### config.mk
export PLATFORM = ihp-sg13g2
export DESIGN_NAME = left_rotator
export DESIGN_NICKNAME = d
export VERILOG_FILES = /design/src/rtl/left_rotator.sv
export SDC_FILE = /design/constraint.sdc
export NUM_CORES = 1
export LEC_CHECK = 0
export BUFFER_PORTS_ARGS = -buffer_cell sg13g2_buf_2
export CAP_MARGIN = 0
export CELL_PAD_IN_SITES_DETAIL_PLACEMENT = 0
export CELL_PAD_IN_SITES_GLOBAL_PLACEMENT = 1
export CORE_AREA = 30 30 93 96
export CTS_CLUSTER_SIZE = 6
export DETAILED_ROUTE_END_ITERATION = 7
export DIE_AREA = 0 0 123 126
export PLACE_DENSITY = 0.69
export SETUP_SLACK_MARGIN = 0.15
export SLEW_MARGIN = 10
export SYNTH_ARGS = -nofsm -noshare
export SYNTH_HDL_FRONTEND = slang
export SYNTH_SLANG_ARGS = --single-unit
### constraint.sdc
create_clock -name clk -period 1.2 [get_ports clk]
set_clock_uncertainty 0.2 [all_clocks]
set_input_delay 0.18 -clock clk [delete_from_list [all_inputs] [get_ports clk]]
set_output_delay 0.18 -clock clk [all_outputs]
set_load 0.02 [all_outputs]
### src/rtl/left_rotator.sv
// left_rotator: registered left barrel rotator.
// d_out = d_in rotated left by bit_amount (0..WIDTH-1), one mux stage per
// amount bit (stage k rotates by 2^k), followed by an output register.
// Build option: define LEFT_ROTATOR_PIPE_EN to insert a register after
// stage SHIFT_W/2-1 (before stage 0 when SHIFT_W = 1); latency becomes 2.
module left_rotator #(
  parameter  int WIDTH   = 8,
  localparam int SHIFT_W = $clog2(WIDTH)
) (
  input  logic               clk,
  input  logic               rst_n,
  input  logic               in_valid,
  input  logic [WIDTH-1:0]   d_in,
  input  logic [SHIFT_W-1:0] bit_amount,
  output logic               out_valid,
  output logic [WIDTH-1:0]   d_out
);

  // w_net[k] is the input of stage k; w_net[SHIFT_W] is the fully rotated word
  logic [WIDTH-1:0] w_net [0:SHIFT_W];
  logic             w_vld;
  logic [WIDTH-1:0] r_out;
  logic             r_vld;

  assign w_net[0] = d_in;

`ifdef LEFT_ROTATOR_PIPE_EN
  localparam int PIPE_AT = SHIFT_W / 2;

  logic [WIDTH-1:0]         r_pipe_d;
  logic [SHIFT_W-1:PIPE_AT] r_pipe_amt;   // only the bits the back stages use
  logic                     r_pipe_vld;

  // mid-network register; loads only on qualified input so X never enters
  always_ff @(posedge clk or negedge rst_n) begin
    if (!rst_n) begin
      r_pipe_d   <= '0;
      r_pipe_amt <= '0;
      r_pipe_vld <= 1'b0;
    end else begin
      r_pipe_vld <= in_valid;
      if (in_valid) begin
        r_pipe_d   <= w_net[PIPE_AT];
        r_pipe_amt <= bit_amount[SHIFT_W-1:PIPE_AT];
      end
    end
  end

  assign w_vld = r_pipe_vld;
`else
  assign w_vld = in_valid;
`endif

  for (genvar k = 0; k < SHIFT_W; k++) begin : g_stage
    localparam int S = 1 << k;
    logic [WIDTH-1:0] w_src;
    logic             w_sel;
`ifdef LEFT_ROTATOR_PIPE_EN
    if (k == PIPE_AT) begin : g_cut
      assign w_src = r_pipe_d;
    end else begin : g_thru
      assign w_src = w_net[k];
    end
    if (k >= PIPE_AT) begin : g_back
      assign w_sel = r_pipe_amt[k];
    end else begin : g_front
      assign w_sel = bit_amount[k];
    end
`else
    assign w_src = w_net[k];
    assign w_sel = bit_amount[k];
`endif
    assign w_net[k+1] = w_sel ? {w_src[WIDTH-1-S:0], w_src[WIDTH-1:WIDTH-S]} : w_src;
  end

  // output register: capture on valid, hold otherwise, clear on reset
  always_ff @(posedge clk or negedge rst_n) begin
    if (!rst_n) begin
      r_out <= '0;
      r_vld <= 1'b0;
    end else begin
      r_vld <= w_vld;
      if (w_vld) r_out <= w_net[SHIFT_W];
    end
  end

  assign d_out     = r_out;
  assign out_valid = r_vld;

endmodule

==> run_results.csv, run 1 <==
group,metric,value,unit
grt,gr-usage-all-layers,1.89,%
die,tap_cells,0,
sta,tns,0,ps
sta,fin_crit,1020,ps
drt,highest_layer,"Metal3",
die,die_x,123,µm
worst_setup_path,critical_path_class,"input port to async pin",
yosys,synthCells,37,
sta,slew_violations,0,
die,die_area,15500,µm²
cts,root_buffer,"buf_2",
die,coreArea,4010,µm²
drt,drt.antenna.violating_nets,0,
worst_setup_path,crit_slowest_cell,"dlygate4sd3_1",
sta,drv_fanout,0,
die,fp-row-count,17,
cts,clk_pin_slew,50,ps
drt,first_pass_iters,4,
grt,grt_pass1_vias,461,
drt,wire_per_inst,34.2,µm
yosys,syn_nets,51,
placed_design,dp_slack,30.3,ps
sta,rsz0062_at_grt,"false",
yosys,synth.area.top_cells,"dfrbpq_1 38%, mux4_1 26%, mux2_2 14%, mux2_1 13%, buf_8 4.1%",
yosys,synth_top_area_cell,"dfrbpq_1",
worst_setup_path,crit_family,"buffers and inverters",
yosys,syn-cell-area,1150,µm²
pwr,power_density,592,nW/µm²
cts,h-tree-depth,1,
final_layout,nFillCells,259,
worst_setup_path,critPathRequiredTime,980,ps
status,status,"completed",
worst_setup_path,crit_arrival,800,ps
sta,fmax,980,MHz
grt,grt_pass1_wl,3.03,mm
final_layout,multi_input_area,610,µm²
drt,wl_metal4,0,µm
sta,tightest_slew,211,ps
cts,cts-resized-gates,0,
final_layout,nets,78,
drt,wl_metal3,1.32,mm
final_layout,stdcell_count,63,
worst_setup_path,max_stage_delay,350,ps
final_layout,area_growth,15.8,%
drt,initialDrtViolationCount,37,
yosys,netlist-cell-type-count,7,
yosys,synth_top_area_share,38.3,%
pwr,peakVddDrop,0.000626,V
sta,finalHoldViolations,0,
placed_design,dp_hpwl,1.80,mm
drt,vias_per_cell,6.65,
drt,drc_errors,0,
yosys,ys_seq_area_share,38.3,%
sta,final-setup-viol-count,0,
cts,postCtsHoldBufs,2,
yosys,yosys_warnings,1,
cts,clkSinkCount,9,
drt,drt_wl_total,2.16,mm
drt,wl_metal2,832,µm
yosys,synth.ff_latch_count,9,
placed_design,gp_congestion,0.533,
final_layout,antenna_cells,0,
die,start_util,28.7,%
placed_design,placed_cells,57,
sta,setup_ws,179,ps
hold_path,hold_path.class,"register to register",
sta,final.period_utilization,85.1,%
die,io_pins,23,
placed_design,io_buffers,22,
cts,insertion_delay,160,ps
grt,antenna_found_initial,0,
drt,num_vias,419,
final_layout,final_core_util,33.2,%
run,drv_cap,0,
grt,grt_max_degree,9,
yosys,postSynthAreaPerCell,31.1,µm²
worst_setup_path,path_max_fanout,8,
cts,cts_buffer_depth,2,
grt,grt_remaining_overflow,0,
cts,postCtsSetupRepairBufs,0,
worst_setup_path,cp_cell_sequence,"dlygate4sd3_1, buf_2, buf_1",
worst_setup_path,end_kind,"async pin",
worst_setup_path,crit_buf_inv,3,
cts,cts_tree,"done",
sta,max_slew_margin,91.6,%
final_layout,drive_above_1_share,54.0,%
final_layout,regArea,441,µm²
die,die_y,126,µm
worst_setup_path,startpoint_type,"input port",
pwr,p_leak,176,nW
cts,numCtsBuffers,3,
## metal layers
| metal | global-route usage, % | vias to the layer above |
|---|---|---|
| Metal1 | - | 215 |
| Metal2 | 3.50 | 204 |
| Metal3 | 3.96 | 0 |
| Metal4 | 0 | 0 |
| Metal5 | 0 | - |
## power by group
part	internal, mW	switching, mW
Clock	0.0521	0.0643
Sequential	0.456	0.0145
Combinational	0.114	0.0868
## layout by cell type, fill, tap and decap left out
cell type / count
mux2_1: 8
mux2_2: 8
buf_2: 26
mux4_1: 8
inv_1: 1
dlygate4sd3_1: 2
buf_1: 1
dfrbpq_1: 9
## synthesized netlist by cell type, drive strengths merged
cell type and n:
dfrbpq 9, mux4 8, buf 4, mux2 16
## flip-flops by register name (all words and copies together), names as in the netlist
name	cells
d_out	8
out_valid	1
## cells by family after synthesis
kind of cell           synth area share [%]
flip-flops                             38.3
buffers and inverters                  8.68
multiplexers                           53.0
## through the flow
step	total power, mW	instance area [µm²]	hold WS, ps
6_report	0.788	1330	122
5_1_grt	0.815	1330	134
4_1_cts	0.794	1330	126
3_5_place_dp	0.678	1270	79.9
3_3_place_gp	0.676	1270	79.1
2_1_floorplan	0.615	1150	12.2
## final cells by class
cell class | instances | share of cell area, %
clock buffers | 3 | 2.04
clock inverters | 1 | 0.409
flip-flops and latches | 9 | 33.1
repair buffers | 26 | 18.7
multi-input cells | 24 | 45.8
## final timing paths
path,cells past startpoint,slack (ps),endpoint,start
worst max-delay path,3,180,d_out[0],rst_n
worst min-delay path,1,120,d_out[4],d_out[4]
worst max register to register,1,590,d_out[1],d_out[1]
worst min register to register,1,120,d_out[4],d_out[4]
max in group clk,4,210,d_out[4],bit_amount[1]
min in group asynchronous,2,340,d_out[3],rst_n
Power figures use the tool's default switching activity.
==> run 2: changes to the inputs <==
- SLEW_MARGIN: 10 -> unset
- clock period: 1.2 -> 1.1 ns (I/O delays scaled with it)
==> run_results.csv, run 2 (synthesis gave the netlist of run 1 again) <==
group,metric,value,unit
status,status,"completed",
cts,clk_pin_slew,60,ps
final_layout,nets,78,
pwr,p_leak,173,nW
final_layout,drive_above_1_share,54.0,%
drt,wl_metal3,1.30,mm
grt,top_usage_layer,"Metal3",
die,die_area,15500,µm²
sta,final.period_utilization,80.8,%
grt,grt_pass1_vias,483,
sta,max_slew_margin,91.0,%
die,coreArea,4010,µm²
drt,drt_wl_total,2.16,mm
pwr,power_density,639,nW/µm²
placed_design,gp_congestion,0.533,
sta,fin_crit,889,ps
die,die_x,123,µm
cts,cts_tree,"done",
drt,vias_per_cell,6.41,
final_layout,final_cell_mix,"25 x buf_2, 9 x dfrbpq_1, 8 x mux2_2, 8 x mux4_1, 8 x mux2_1",
final_layout,largest_reg_flops,8,
die,fp-row-count,17,
grt,gr-usage-all-layers,1.93,%
final_layout,final_core_util,33.6,%
die,io_pins,23,
grt,grt_pass1_wl,3.15,mm
die,start_util,28.7,%
placed_design,io_buffers,22,
final_layout,multi_input_area,610,µm²
cts,clkSinkCount,9,
worst_setup_path,critPathRequiredTime,950,ps
worst_setup_path,critical_path_class,"input port to register",
final_layout,area_growth,17.0,%
pwr,peakVddDrop,0.000669,V
cts,postCtsSetupRepairBufs,0,
cts,root_buffer,"buf_2",
drt,wl_metal4,7,µm
cts,h-tree-depth,1,
hold_path,hold_path.class,"register to register",
drt,wire_per_inst,34.2,µm
sta,finalHoldViolations,0,
sta,final-setup-viol-count,0,
worst_setup_path,end_kind,"register",
final_layout,nFillCells,269,
worst_setup_path,path_max_fanout,8,
die,tap_cells,0,
grt,grt_remaining_overflow,0,
final_layout,final_common_cell,"buf_2",
drt,drc_errors,0,
worst_setup_path,crit_arrival,740,ps
grt,global_route.usage.metal3,3.94,%
die,die_y,126,µm
drt,wl_metal2,846,µm
cts,insertion_delay,160,ps
sta,rsz0062_at_grt,"false",
grt,antenna_found_initial,0,
drt,num_vias,404,
grt,grt_use_metal2,3.73,%
final_layout,regArea,441,µm²
sta,slew_violations,0,
cts,cts_buffer_depth,2,
sta,hold_ws,124,ps
sta,drv_fanout,0,
drt,first_pass_iters,3,
grt,grt_max_degree,9,
drt,initialDrtViolationCount,21,
drt,drt.antenna.violating_nets,0,
cts,numCtsBuffers,3,
final_layout,antenna_cells,0,
sta,tightest_slew,224,ps
worst_setup_path,startpoint_type,"input port",
run,drv_cap,0,
sta,fmax,1120,MHz
grt,metal4_usage,0,%
-- run 2: cell count changes in the layout (fill, tap and decap cells not counted) --
cell / change
buf_2: -1
buf_8: +1
-- run 2: critical path, cell delays in order --
cell,delay (ps)
buf_8,60
mux2_2,190
mux4_1,200
mux2_1,110
-- run 2: layout make-up --
class,instances,area share (%)
sequential,9,32.7
clock inverter,1,0.404
timing repair buffer,26,19.5
multi-input combinational,24,45.3
clock buffer,3,2.02
-- run 2: metal layers --
metal / part of all wire [%] / vias to the layer above
Metal1: - / 216
Metal3: 60 / 2
Metal2: 39 / 186
Metal4: 0.32 / 0
Metal5: 0 / -
-- run 2: path summary, 6_finish.rpt --
check	startpoint	endpoint	slack [ps]	depth (start not counted)
max	bit_amount[1]	d_out[3]	210	4
min	d_out[4]	d_out[4]	120	1
max reg2reg	d_out[2]	d_out[2]	490	1
min reg2reg	d_out[4]	d_out[4]	120	1
max in group asynchronous	rst_n	d_out[3]	340	2
min in group asynchronous	rst_n	d_out[6]	220	2
-- run 2: power breakdown --
group / switching, mW / internal [mW]
sequential: 0.0158 / 0.497
clock: 0.0704 / 0.0569
combinational: 0.0920 / 0.127
-- run 2: per-stage QoR --
stage               setup slack [ps]  area (µm²)  TNS [ps]  total power, mW  instances
floorplan                       82.7        1150         0            0.671         37
finish                           211        1350         0            0.860         63
global route                     186        1350         0            0.897         63
detailed placement             -45.4        1270      -303            0.739         57
CTS                              162        1340         0            0.865         63
global placement               -37.4        1270      -263            0.738         57
-- run 2: what timing repair did --
action / 4_1_cts / 5_1_grt
hold buffers: 2 / 0
resized for setup: 1 / 1
endpoints found under the setup margin: 8 / 3
hold endpoints to repair: 2 / 0
pin swaps: 0 / 0
==> run 3: changes to the inputs <==
- ABC_AREA: unset -> 1
- PLACE_DENSITY: 0.69 -> 0.83
- clock period: 1.1 -> 0.8 ns (I/O delays scaled with it)
==> run_results.csv, run 3 <==
group,metric,value,unit
drt,num_vias,681,
pwr,power_density,703,nW/µm²
worst_setup_path,startpoint_type,"input port",
worst_setup_path,crit_arrival,630,ps
final_layout,final_cell_mix,"37 x nand2_1, 24 x nand3_1, 19 x nand2_2",
yosys,synthCells,97,
yosys,netlist-cell-type-count,11,
sta,tns,0,ps
pwr,pwr-share-clk,14.1,%
yosys,postSynthAreaPerCell,13.3,µm²
drt,vias_per_cell,5.20,
drt,wire_per_inst,22.3,µm
drt,drt.antenna.violating_nets,0,
sta,fin_crit,790,ps
yosys,ys_seq_area_share,34.2,%
yosys,syn_nets,111,
die,die_y,126,µm
sta,slew_violations,0,
die,die_x,123,µm
die,coreArea,4010,µm²
sta,drv_fanout,0,
final_layout,nets,146,
cts,clkSinkCount,9,
placed_design,dp_hpwl,2.38,mm
grt,antenna_found_initial,0,
yosys,synth_top_area_share,34.2,%
yosys,synth_simple_gate_area_share,53.0,%
grt,grt_max_degree,9,
die,io_pins,23,
yosys,synth_xor_area_share,0,%
sta,max_slew_margin,94.4,%
final_layout,final_core_util,44.2,%
sta,finalHoldViolations,6,
pwr,power.internal,0.955,mW
cts,root_buffer,"buf_2",
final_layout,fin_area,1770,µm²
cts,cts_tree,"done",
yosys,yosys-mux-area-fraction,0,%
placed_design,io_buffers,22,
drt,first_pass_iters,4,
grt,grt_pass1_wl,4.59,mm
die,start_util,32.1,%
die,die_area,15500,µm²
yosys,synth.top_cells.by_count,"40 x nand2_1, 24 x nand3_1, 16 x nand2_2, 9 x dfrbpq_1, 2 x buf_8",
status,violations,"negative hold slack",
hold_path,min_from,"in_valid",
cts,clk_pin_slew,60,ps
worst_setup_path,critical_path_class,"input port to register",
grt,grt_remaining_overflow,0,
final_layout,area_growth,37.5,%
pwr,p_leak,153,nW
pwr,p_sw,0.290,mW
final_layout,regArea,455,µm²
drt,drc_errors,0,
cts,numCtsBuffers,3,
final_layout,largest_reg_flops,8,
sta,setup_ws,9.73,ps
hold_path,hold_path.class,"input port to register",
pwr,netSwitchingFraction,23.3,%
placed_design,placed_cells,123,
pwr,fin_total_pwr,1.24,mW
final_layout,multi_input_area,693,µm²
yosys,syn-cell-area,1290,µm²
worst_setup_path,r2r_start,"d_out[2]",
cts,h-tree-depth,1,
sta,tightest_slew,141,ps
yosys,yosysMostFrequentCell,"nand2_1",
yosys,synth_top_area_cell,"dfrbpq_1",
sta,rsz0062_at_grt,"true",
drt,initialDrtViolationCount,28,
pwr,seqPwrFrac,56.2,%
yosys,synth_compound_area_share,0,%
pwr,pwr-share-comb,29.8,%
worst_setup_path,end_kind,"register",
placed_design,gp_congestion,0.463,
die,fp-row-count,17,
final_layout,drive_above_1_share,46.6,%
yosys,synth.area.top_cells,"dfrbpq_1 34%, nand2_1 23%, nand3_1 17%, nand2_2 14%, buf_8 3.7%",
cts,insertion_delay,150,ps
pwr,peakVddDrop,0.00708,V
sta,final-setup-viol-count,0,
run,drv_cap,0,
final_layout,antenna_cells,0,
sta,hold_ws,-141,ps
sta,final.period_utilization,98.8,%
sta,fmax,1270,MHz
yosys,synth_comb_area_leader,"simple AND/OR/NAND/NOR gates",
final_layout,nFillCells,264,
final_layout,final_common_cell,"nand2_1",
worst_setup_path,startpoint,"bit_amount[0]",
final_layout,stdcell_count,131,
grt,gr-usage-all-layers,2.65,%
cts,cts_buffer_depth,2,
worst_setup_path,critPathRequiredTime,640,ps
yosys,synth.ff_latch_count,9,
placed_design,placed_area,1490,µm²
status,status,"complete, but fails checks",
placed_design,dp_slack,-181,ps
die,tap_cells,0,
yosys,yosys_warnings,1,
grt,grt_pass1_vias,701,
drt,drt_wl_total,2.92,mm
yosys,synthFlopType,"dfrbpq_1",
worst_setup_path,path_max_fanout,8,
[run 3: logic make-up after synthesis]
group,Yosys count
flops,9
buf+inv,8
simple gates,80
[run 3: layout make-up]
cell class / instances / area share, %
Multi-Input combinational cell: 80 / 39.1
Timing Repair Buffer: 34 / 30.0
Sequential cell: 9 / 25.7
Inverter: 4 / 3.28
Clock inverter: 1 / 0.307
Clock buffer: 3 / 1.54
[run 3: metal layers]
layer | GRT usage [%] | routed length (µm) | share of wire (%) | vias to the layer above
Metal5 | 0 | 0 | 0 | -
Metal1 | - | - | - | 385
Metal4 | 0 | 18 | 0.62 | 0
Metal3 | 2.93 | 843 | 29 | 4
Metal2 | 8.40 | 2060 | 70 | 292
[run 3: timing repair]
item,in CTS,in global routing
setup buffers,4,0
resized for setup,22,3
endpoints found under the setup margin,17,17
hold endpoints to repair,6,6
pin swaps,11,5
[run 3: worst paths after layout]
check	to	slack, ps	depth (start not counted)
max	d_out[1]	10	9
max in group asynchronous	d_out[1]	270	2
max reg2reg	d_out[2]	100	3
min reg2reg	d_out[6]	120	2
min	out_valid	-140	1
min in group asynchronous	d_out[6]	-10	1
[run 3: worst max-delay path, stage by stage]
cell,delay [ps]
buf_16,60
buf_16,70
inv_16,30
nand2_2,50
nand3_1,50
nand2_2,70
nand2_2,40
nand3_1,90
nand2_1,50
[run 3: power by group through the flow]
stage / Combinational [mW] / Clock [mW] / Sequential [mW]
2_1_floorplan: 0.142 / 0 / 0.711
3_3_place_gp: 0.269 / 0 / 0.681
3_5_place_dp: 0.274 / 0 / 0.683
4_1_cts: 0.372 / 0.180 / 0.698
5_1_grt: 0.402 / 0.196 / 0.703
6_report: 0.370 / 0.175 / 0.699
